--- src/rtl/stopwatch_ctrl.sv ---
// Stopwatch control FSM: button edge detection, tenth-second prescaler,
// lap freeze and blanking of the display when the limit is reached.
module stopwatch_ctrl #(
    parameter int TICK_DIV  = 10,
    parameter int FLASH_DIV = 5
) (
    input  logic       clk,
    input  logic       reset,
    input  logic       btn_start,
    input  logic       btn_stop,
    input  logic       btn_clear,
    input  logic       btn_lap,
    input  logic       mode_down,
    input  logic       at_limit,
    output logic       tick_en,
    output logic       count_down,
    output logic       load_preset,
    output logic       clear_cnt,
    output logic       lap_hold,
    output logic       blank,
    output logic [1:0] state
);

    localparam int PW = (TICK_DIV > 1) ? $clog2(TICK_DIV) : 1;
    localparam int FW = (FLASH_DIV > 1) ? $clog2(FLASH_DIV) : 1;
    localparam logic [PW-1:0] PRESC_MAX = PW'(TICK_DIV - 1);
    localparam logic [FW-1:0] FLASH_MAX = FW'(FLASH_DIV - 1);

    typedef enum logic [1:0] {
        S_IDLE  = 2'd0,
        S_RUN   = 2'd1,
        S_PAUSE = 2'd2,
        S_DONE  = 2'd3
    } state_t;

    state_t        state_q, state_d;
    logic [3:0]    hist_q, hist_d;
    logic [PW-1:0] presc_q, presc_d;
    logic [FW-1:0] flash_q, flash_d;
    logic          tick_q, tick_d;
    logic          dir_q, dir_d;
    logic          load_q, load_d;
    logic          clr_q, clr_d;
    logic          lap_q, lap_d;
    logic          blank_q, blank_d;

    logic          ev_clear_s, ev_stop_s, ev_start_s, ev_lap_s;

    // Rising-edge events, masked so only the highest-priority one survives
    always_comb begin
        ev_clear_s = btn_clear & ~hist_q[3];
        ev_stop_s  = btn_stop  & ~hist_q[2] & ~ev_clear_s;
        ev_start_s = btn_start & ~hist_q[1] & ~ev_clear_s & ~ev_stop_s;
        ev_lap_s   = btn_lap   & ~hist_q[0] & ~ev_clear_s & ~ev_stop_s & ~ev_start_s;
    end

    // Next-state and next-output computation
    always_comb begin
        state_d = state_q;
        hist_d  = {btn_clear, btn_stop, btn_start, btn_lap};
        presc_d = presc_q;
        flash_d = flash_q;
        tick_d  = 1'b0;
        load_d  = 1'b0;
        clr_d   = 1'b0;
        dir_d   = dir_q;
        lap_d   = lap_q;
        blank_d = blank_q;
        if (ev_clear_s) begin
            state_d = S_IDLE;
            clr_d   = 1'b1;
            lap_d   = 1'b0;
            blank_d = 1'b0;
            presc_d = '0;
        end else begin
            case (state_q)
                S_IDLE: begin
                    if (ev_start_s) begin
                        state_d = S_RUN;
                        dir_d   = mode_down;
                        load_d  = mode_down;
                        presc_d = '0;
                    end else begin
                        state_d = S_IDLE;
                    end
                end
                S_RUN: begin
                    if (ev_stop_s) begin
                        state_d = S_PAUSE;
                    end else if (at_limit) begin
                        // Terminal value reached: suppress the pending tick
                        state_d = S_DONE;
                        lap_d   = 1'b0;
                        flash_d = '0;
                        blank_d = 1'b1;
                    end else begin
                        if (presc_q == PRESC_MAX) begin
                            presc_d = '0;
                            tick_d  = 1'b1;
                        end else begin
                            presc_d = presc_q + PW'(1);
                        end
                        if (ev_lap_s) begin
                            lap_d = ~lap_q;
                        end else begin
                            lap_d = lap_q;
                        end
                    end
                end
                S_PAUSE: begin
                    if (ev_start_s) begin
                        state_d = S_RUN;
                    end else begin
                        state_d = S_PAUSE;
                    end
                end
                S_DONE: begin
                    if (ev_stop_s) begin
                        state_d = S_IDLE;
                        blank_d = 1'b0;
                    end else if (flash_q == FLASH_MAX) begin
                        flash_d = '0;
                        blank_d = ~blank_q;
                    end else begin
                        flash_d = flash_q + FW'(1);
                    end
                end
                default: begin
                    state_d = S_IDLE;
                end
            endcase
        end
    end

    // State and output registers; history set to 1 so held buttons stay silent
    always_ff @(posedge clk) begin
        if (reset) begin
            state_q <= S_IDLE;
            hist_q  <= 4'b1111;
            presc_q <= '0;
            flash_q <= '0;
            tick_q  <= 1'b0;
            dir_q   <= 1'b0;
            load_q  <= 1'b0;
            clr_q   <= 1'b0;
            lap_q   <= 1'b0;
            blank_q <= 1'b0;
        end else begin
            state_q <= state_d;
            hist_q  <= hist_d;
            presc_q <= presc_d;
            flash_q <= flash_d;
            tick_q  <= tick_d;
            dir_q   <= dir_d;
            load_q  <= load_d;
            clr_q   <= clr_d;
            lap_q   <= lap_d;
            blank_q <= blank_d;
        end
    end

    assign tick_en     = tick_q;
    assign count_down  = dir_q;
    assign load_preset = load_q;
    assign clear_cnt   = clr_q;
    assign lap_hold    = lap_q;
    assign blank       = blank_q;
    assign state       = state_q;

endmodule

--- config.mk ---
export PLATFORM = ihp-sg13g2
export DESIGN_NAME = stopwatch_ctrl
export DESIGN_NICKNAME = d
export VERILOG_FILES = /design/src/rtl/stopwatch_ctrl.sv
export SDC_FILE = /design/constraint.sdc
export NUM_CORES = 1
export LEC_CHECK = 0
export ABC_AREA = 1
export ABC_CLOCK_PERIOD_IN_PS = 850
export BUFFER_PORTS_ARGS = -buffer_cell sg13g2_buf_2
export CORE_AREA = 30 30 93 96
export DETAILED_ROUTE_END_ITERATION = 12
export DIE_AREA = 0 0 123 126
export GPL_TIMING_DRIVEN = 0
export PLACE_DENSITY = 0.8
export SYNTH_ARGS = -nofsm -noshare
export SYNTH_HDL_FRONTEND = slang
export SYNTH_SLANG_ARGS = --single-unit
--- constraint.sdc ---
create_clock -name clk -period 0.85 [get_ports clk]
set_input_delay 0.17 -clock clk [delete_from_list [all_inputs] [get_ports clk]]
set_output_delay 0.17 -clock clk [all_outputs]
set_load 0.005 [all_outputs]
=== Yosys cells after proc, flatten, opt, wreduce, memory -nomap -nowiden ===
Index checks and enable logic that the tools add are counted.

* Bits in registers: 19

* Add/sub/neg operators: 2
* Equal/unequal tests: 13
* Mux-type cells: 25
* Bitwise operators: 21
* Reductions and logical operators: 13

{| class="wikitable"
|+ Operators with widths
! cell !! number
|-
| $mux 4 || 4
|-
| $mux 3 || 4
|-
| $ne 2x2->1 const B || 6
|-
| $not 1->1 || 11
|-
| $and 1x1->1 || 10
|-
| $mux 1 || 9
|-
| $mux 2 || 4
|-
| $pmux 2 s4 || 1
|-
| $pmux 4 s2 || 1
|-
| $reduce_and 4->1 || 2
|-
| $ne 3x3->1 const B || 2
|-
| $pmux 3 s2 || 1
|-
| $reduce_and 3->1 || 2
|-
| $reduce_bool 2->1 || 3
|-
| $reduce_and 5->1 || 1
|-
| $reduce_or 5->1 || 1
|-
| $add 4x1->4 const B || 1
|-
| $eq 2x2->1 const B || 2
|-
| $eq 4x4->1 const B || 1
|-
| $reduce_or 4->1 || 1
|-
| $add 3x1->3 const B || 1
|-
| $eq 3x3->1 const B || 1
|-
| $eq 2x1->1 const B || 1
|-
| $logic_not 2->1 || 1
|-
| 3 further kinds || 3
|}

=== Logic depth before layout (Yosys ltp) ===
Gate-level depths: netlist of run 1.

* Word-level depth: 10
* Gate-level depth with buffers: 8
* Depth with buffers taken out: 8

=== Worst setup path after synthesis of run 1 ===
Ideal clock, no wire load.

* Path kind: register to register
* Start point: register state_q[0], in the netlist state[0]
* End point: register blank_q, in the netlist blank
* Setup time: 0.121 ns
* Arrival: 0.734 ns
* Data required time: 0.729 ns
* Path slack: -0.004 ns
* Cell stages (with the launch flop): 6
* Buffers on the path: 0
* Clock period less this slack: 0.854 ns
* Cell sequence: dfrbpq_1 nand2_1 a21oi_1 nand2_1 a21oi_1 nor2b_1

* Cells in the longest elaborated chain, start to end: 3
* Elaborated cells between the ends (all ways): 8
* Classes of those cells: 5 x eq/ne; 1 x mux; 2 x reduce/logical

{| class="wikitable"
|+ Ends and longest elaborated chain
! what !! line !! source
|-
| start, declared || 36 || <nowiki>state_t state_q, state_d;</nowiki>
|-
| start signal, assigned || 149 || <nowiki>state_q <= state_d;</nowiki>
|-
| $eq 2x2->1 / $eq 2x1->1 (equally long branches) || 76 || <nowiki>case (state_q)</nowiki>
|-
| $ne 3x3->1 (no line), or another cell as far along || - ||
|-
| $reduce_and 4->1 (no line) || - ||
|-
| end signal, assigned || 158 || <nowiki>blank_q <= blank_d;</nowiki>
|-
| end, declared || 45 || <nowiki>logic blank_q, blank_d;</nowiki>
|}

Several ways; a longest one is shown, not always the timed one.
A chain may end at the register's enable or synchronous reset.

=== Worst setup path after layout of run 1 ===
* Start point: register hist_q[1]
* End point: register presc_q[3]

* Cells in the longest elaborated chain, start to end: 6

{| class="wikitable"
|+ Ends and longest elaborated chain
! what !! line !! source
|-
| start, declared || 37 || <nowiki>logic [3:0] hist_q, hist_d;</nowiki>
|-
| start signal, assigned || 150 || <nowiki>hist_q <= hist_d;</nowiki>
|-
| $not 1->1 || 53 || <nowiki>ev_start_s = btn_start & ~hist_q[1] & ~ev_clear_s & ~ev_stop_s;</nowiki>
|-
| $and 1x1->1 (3 in series) || 53 ||
|-
| $ne 2x2->1 (no line) || - ||
|-
| $reduce_and 4->1 (no line) || - ||
|-
| end signal, assigned || 151 || <nowiki>presc_q <= presc_d;</nowiki>
|-
| end, declared || 38 || <nowiki>logic [PW-1:0] presc_q, presc_d;</nowiki>
|}

No other way between the ends.

==> reports/metrics.csv, run 1 <==
stage,metric,value,unit
outcome,status,"complete, but fails checks",
outcome,violations,setup timing,
timing,fin_crit,0.866,ns
yosys,synth_cell_type_count,17,
yosys,syn_area,0.00182,mm^2
power,fin_total_pwr,1.70,mW
cts,cts_root_buffer,buf_2,
critical_path,cp-start-kind,flip-flop,
critical_path,cp_max_fo,6,
timing,slew_violations,0,
timing,fin_ws,-0.0160,ns
power,internal-power,1.42,mW
power,comb_power_share,7.7,%
cts,htreeDepth,2,
power,p_seq_share,71.8,%
critical_path,slowest_delay,0.20,ns
grt,grt_pass1_vias,896,
power,swShare,16.8,%
timing,timing.fmax,1.15,GHz
floorplan,die_area,0.0155,mm^2
finish,area_growth_syn_to_layout,35.2,%
yosys,synthDominantCellAreaShare,51.2,%
power,peakVddDrop,7460,uV
timing,min_period_over_period,102,%
grt,grt_use_total,3.12,%
detailed_routing,vias_per_cell,5.02,
finish,stdcell_count,192,
power,p_sw,0.287,mW
timing,hold_viol_final,0,
finish,antenna_cells,0,
timing,report.final.setup_viol,4,
floorplan,die_h,126,um
cts,cts.path.max_buffers,2,
critical_path,path_cells,inv_4 -> nand2_2 -> nor2_2 -> nand3_1 -> buf_4 -> nand2_2 -> nand2_1 -> a21oi_2,
yosys,seq_area_frac_synth,51.2,%
grt,grt_pass1_wl,5370,um
detailed_routing,antenna_left,0,
yosys,syn_inst,125,
power,power_leakage,109,nW
timing,relSlewSlack,94.7,%
grt,grt_remaining_overflow,0,
placed_design,post-place-cells,158,
cts,ctsHoldBuffers,0,
detailed_routing,first_pass_iters,4,
floorplan,core-area,0.00401,mm^2
timing,hold_slack,0.134,ns
placed_design,port_buffers,15,
floorplan,dieWidth,123,um
finish,drive_gt1_share,32.3,%
power,pwr-share-clk,20.5,%
detailed_routing,drt-wirelength-per-cell,18.3,um
critical_path,cp_slowest_cell,dfrbpq_2,
placed_design,gp_congestion,0.492,
grt,grt_max_degree,8,
critical_path,cp.arrival,0.94,ns
floorplan,boundaryPins,16,
cts,cts_tree,done,
timing,drv_fanout,0,
timing,rsz0062_at_grt,true,
run,cap_violations,0,
detailed_routing,routed_wl,3520,um
yosys,yosys_most_used_dff,dfrbpq_1,
power,p_per_area,694,mW/mm^2
timing,skew,0.00826,ns
yosys,avgSynthCellArea,14.5,um^2
cts,cts.clk_slew.worst_paths,0.06,ns
yosys,synth_warnings,1,
critical_path,timing_worst_setup_path_type,reg -> reg,
finish,fin_nets,199,
cts,cts_made_buffers,5,
timing,tightest_slew,0.132,ns
detailed_routing,via_count,964,
yosys,yosysMostFrequentCell,nand2_1,
detailed_routing,dr.first_iter.drc_count,43,
yosys,synth_top_area_cell,dfrbpq_1,
critical_path,crit_path_frequent_cell,nand2_2,
detailed_routing,drc,0,
critical_path,crit_path_end_kind,flip-flop,
yosys,synth_common_cells,"nand2_1, dfrbpq_1, a21oi_1, nor2_1, nand3_1",
yosys,ys_seq_elements,19,
cts,clock_latency,0.19,ns
placed_design,hpwl,2570,um
floorplan,initial_core_util,45.3,%
grt,grt_antenna_before_repair,0,
yosys,synthTopCellsByArea,"dfrbpq_1, nand2_1, a21oi_1",
min_path,hp-class,in -> reg,
cts,cts.sinks,19,
critical_path,critical_path_required,0.92,ns
floorplan,tapcell.inserted,0,
floorplan,rows,17,
==> worst paths after layout <==
path / start / to / slack, ns / depth (start not counted)
setup / recovery: hist_q[1] / presc_q[3] / -0.02 / 8
hold / removal: btn_stop / hist_q[2] / 0.13 / 3
setup reg to reg: hist_q[1] / presc_q[3] / -0.02 / 8
hold reg to reg: count_down / count_down / 0.31 / 2
==> cell families (layout without fill, tap and decap cells) <==
group / Yosys count / after routing / share of synthesized area [%]
other: 1 / 19 / 0.400
and+or+nand+nor: 71 / 71 / 32.8
AOI/OAI and AO/OA: 19 / 19 / 9.49
xor gates and xnor gates: 1 / 1 / 0.799
DFF: 19 / 19 / 51.2
buffers and inverters: 14 / 63 / 5.29
==> routing by layer <==
metal | global-route usage (%) | vias to the layer above | wire [um]
Metal1 | - | 529 | -
Metal2 | 8.52 | 395 | 2060
Metal3 | 4.48 | 35 | 1260
Metal4 | 0 | 5 | 163
Metal5 | 0 | - | 27
==> state kept, by name, indices dropped and copies added, names as in the netlist <==
name         cells
state            2
hist_q           4
tick_en          1
presc_q          4
count_down       1
lap_hold         1
blank            1
load_preset      1
flash_q          3
clear_cnt        1
==> power by group through the flow <==
stage               clock (mW)  combinational [mW]  sequential (mW)
floorplan                    0              0.0616             1.24
global placement             0              0.0944             1.24
detailed placement           0              0.0967             1.24
CTS                      0.368               0.116             1.22
global route             0.396               0.146             1.22
finish                   0.349               0.132             1.22
==> area by class of cell <==
| cell class | count | area [um^2] |
|---|---|---|
| fillers | 217 | 1550 |
| flip-flops and latches | 19 | 938 |
| multi-input cells | 91 | 853 |
| repair buffers | 41 | 357 |
| tie cells | 19 | 138 |
| inverters | 14 | 103 |
| clock buffers | 7 | 59.9 |
| clock inverters | 1 | 5.44 |
==> cells in the final DEF (no fill, tap or decap), types with 2 or more instances in the layout <==
cell type / Yosys / layout
a21oi_1: 18 / 13
a21oi_2: 0 / 5
buf_1: 0 / 21
buf_2: 0 / 25
dfrbpq_1: 19 / 15
dfrbpq_2: 0 / 4
inv_1: 9 / 8
inv_2: 2 / 3
inv_4: 3 / 4
nand2_1: 23 / 20
nand2_2: 5 / 8
nand2b_1: 6 / 6
nand3_1: 12 / 12
nor2_1: 14 / 10
nor2_2: 4 / 8
nor2b_1: 3 / 2
nor3_2: 0 / 2
tiehi: 1 / 19
==> worst max-delay path, delay by kind of cell (launching register included) <==
family,cells,cell delay [ns]
AOI/OAI and AO/OA,1,0.07
buffers and inverters,2,0.13
DFF,1,0.20
and+or+nand+nor,5,0.34
==> timing repair <==
action,4_1_cts,5_1_grt
resized for setup,13,14
setup buffers,19,8
pin swaps,7,11
endpoints found under the setup margin,13,14
==> metrics by stage <==
stage                     cell area, um^2  util (%)  setup TNS (ns)  setup WS [ns]
after global routing                 2450      61.2          -0.804         -0.102
after floorplan                      1950         -               0         0.0229
after CTS                            2350      58.6         -0.0249       -0.00695
after detailed placement             2080      52.0           -1.59         -0.185
after global placement               2080      52.0           -1.31         -0.167
final                                2450      61.2         -0.0332        -0.0160
(Power assumes the default switching activity.)
==> run 2, diff against run 1 <==
Settings changed: PLACE_DENSITY 0.8 to 0.71.
==> reports/metrics.csv, run 2 (synthesized netlist as in run 1, its figures left out) <==
stage,metric,value,unit
cts,cts_root_buffer,buf_2,
finish,reg_top3,"hist_q: 4 flops, presc_q: 4 flops, flash_q: 3 flops",
cts,htreeDepth,2,
detailed_routing,antenna_left,0,
detailed_routing,vias_per_cell,5.25,
grt,grt_pass1_wl,5780,um
critical_path,cp-start-kind,flip-flop,
cts,clock_latency,0.19,ns
critical_path,timing_worst_setup_path_type,reg -> reg,
cts,cts.sinks,19,
critical_path,crit-reg2reg-launch,state[0],
placed_design,hpwl,2540,um
critical_path,path_cells,buf_8 -> nor2_2 -> nand3_1 -> buf_2 -> nand2b_2 -> a21oi_2,
critical_path,critical_path_required,0.91,ns
floorplan,die_area,0.0155,mm^2
timing,slew_violations,0,
finish,drive_gt1_share,34.0,%
run,cap_violations,0,
outcome,status,"complete, but fails checks",
grt,grt_pass1_vias,961,
power,peakVddDrop,5060,uV
detailed_routing,first_pass_iters,4,
critical_path,reg2reg_depth,6,
power,p_per_area,684,mW/mm^2
critical_path,cp_slowest_cell,dfrbpq_2,
cts,cts_made_buffers,5,
finish,layout_common_cells,"buf_2, buf_1, tiehi, nand2_1, dfrbpq_1",
timing,rsz0062_at_grt,true,
power,power_leakage,106,nW
floorplan,core-area,0.00401,mm^2
timing,relSlewSlack,94.2,%
grt,grt_remaining_overflow,0,
floorplan,die_h,126,um
timing,skew,0.00760,ns
finish,area_growth_syn_to_layout,38.6,%
placed_design,gp_congestion,0.501,
detailed_routing,via_count,1035,
detailed_routing,dr.first_iter.drc_count,91,
critical_path,critPathTopFamily,simple AND/OR/NAND/NOR gates,
floorplan,rows,17,
finish,final_common_cell,buf_2,
cts,cts.clk_slew.worst_paths,0.06,ns
floorplan,boundaryPins,16,
cts,cts.path.max_buffers,2,
critical_path,r2r-end,count_down,
detailed_routing,drt-wirelength-per-cell,19.3,um
timing,timing.fmax,1.06,GHz
floorplan,tapcell.inserted,0,
critical_path,crit_path_end_kind,flip-flop,
grt,grt_max_degree,8,
min_path,hp-class,in -> reg,
timing,fin_ws,-0.0912,ns
timing,drv_fanout,0,
critical_path,cp.depth,6,
critical_path,cp-endpoint,count_down,
timing,fin_crit,0.941,ns
grt,grt_antenna_before_repair,0,
floorplan,initial_core_util,45.3,%
cts,cts_tree,done,
min_path,hold_path_depth,3,
timing,report.final.setup_viol,8,
critical_path,r2r_slack,-0.09,ns
finish,final_area,0.00252,mm^2
detailed_routing,routed_wl,3800,um
detailed_routing,drc,0,
cts,ctsHoldBuffers,0,
critical_path,cp_max_fo,4,
finish,final_util,62.8,%
timing,hold_viol_final,0,
timing,min_period_over_period,111,%
outcome,violations,setup timing,
grt,grt_use_total,3.32,%
placed_design,post-place-cells,158,
timing,tightest_slew,0.146,ns
power,fin_total_pwr,1.72,mW
critical_path,slowest_delay,0.23,ns
placed_design,placed_area,0.00208,mm^2
timing,setup_tns,-0.533,ns
floorplan,dieWidth,123,um
finish,fin_nets,204,
critical_path,cp.arrival,1.00,ns
finish,stdcell_count,197,
placed_design,port_buffers,15,
critical_path,startpoint,state[0],
finish,n_fill_cell,210,
critical_path,crit_buf_inv,2,
finish,antenna_cells,0,
==> run 2: timing repair <==
action,4_1_cts,5_1_grt
resized for setup,17,14
endpoints found under the setup margin,13,14
setup buffers,22,9
pin swaps,8,7
==> run 2: worst min path at each step <==
| stage | endpoint | startpoint | slack (ns) |
|---|---|---|---|
| after floorplan | count_down | reset | 0.22 |
| after global placement | lap_hold | lap_hold | 0.29 |
| after detailed placement | blank | blank | 0.29 |
| after CTS | hist_q[2] | btn_stop | 0.13 |
| after global routing | hist_q[2] | btn_stop | 0.10 |
| final | hist_q[2] | btn_stop | 0.14 |
==> run 2: per-layer routing <==
metal | share of wire [%] | global-route usage (%) | up-vias | wire length [um]
Metal5 | 0.16 | 0 | - | 6
Metal3 | 44 | 5.43 | 33 | 1660
Metal4 | 4.7 | 0 | 2 | 178
Metal1 | - | - | 539 | -
Metal2 | 51 | 8.22 | 461 | 1950
==> run 2: worst reg2reg max path, stage by stage (launching register included) <==
cell      delay, ns
dfrbpq_2       0.23
buf_8          0.09
nor2_2         0.06
nand3_1        0.12
buf_2          0.11
nand2b_2       0.12
a21oi_2        0.08
==> run 2: report_power, final <==
part	internal, mW	switching [mW]	total (mW)
sequential	1.22	0.0112	1.23
combinational	0.0670	0.0805	0.148
clock	0.147	0.202	0.348
==> run 2: final cells by class <==
type	instances	area, um^2	area share [%]
clock buffers	7	59.9	2.38
clock inverters	1	5.44	0.216
flip-flops and latches	19	940	37.3
repair buffers	46	412	16.4
inverters	14	103	4.11
multi-input cells	91	858	34.1
tie cells	19	138	5.48
==> run 2: per-stage QoR <==
step / hold WS [ns] / setup WS (ns)
global route: 0.104 / -0.139
detailed placement: 0.293 / -0.178
finish: 0.136 / -0.0912
CTS: 0.127 / -0.00399
floorplan: 0.223 / 0.0229
global placement: 0.287 / -0.163
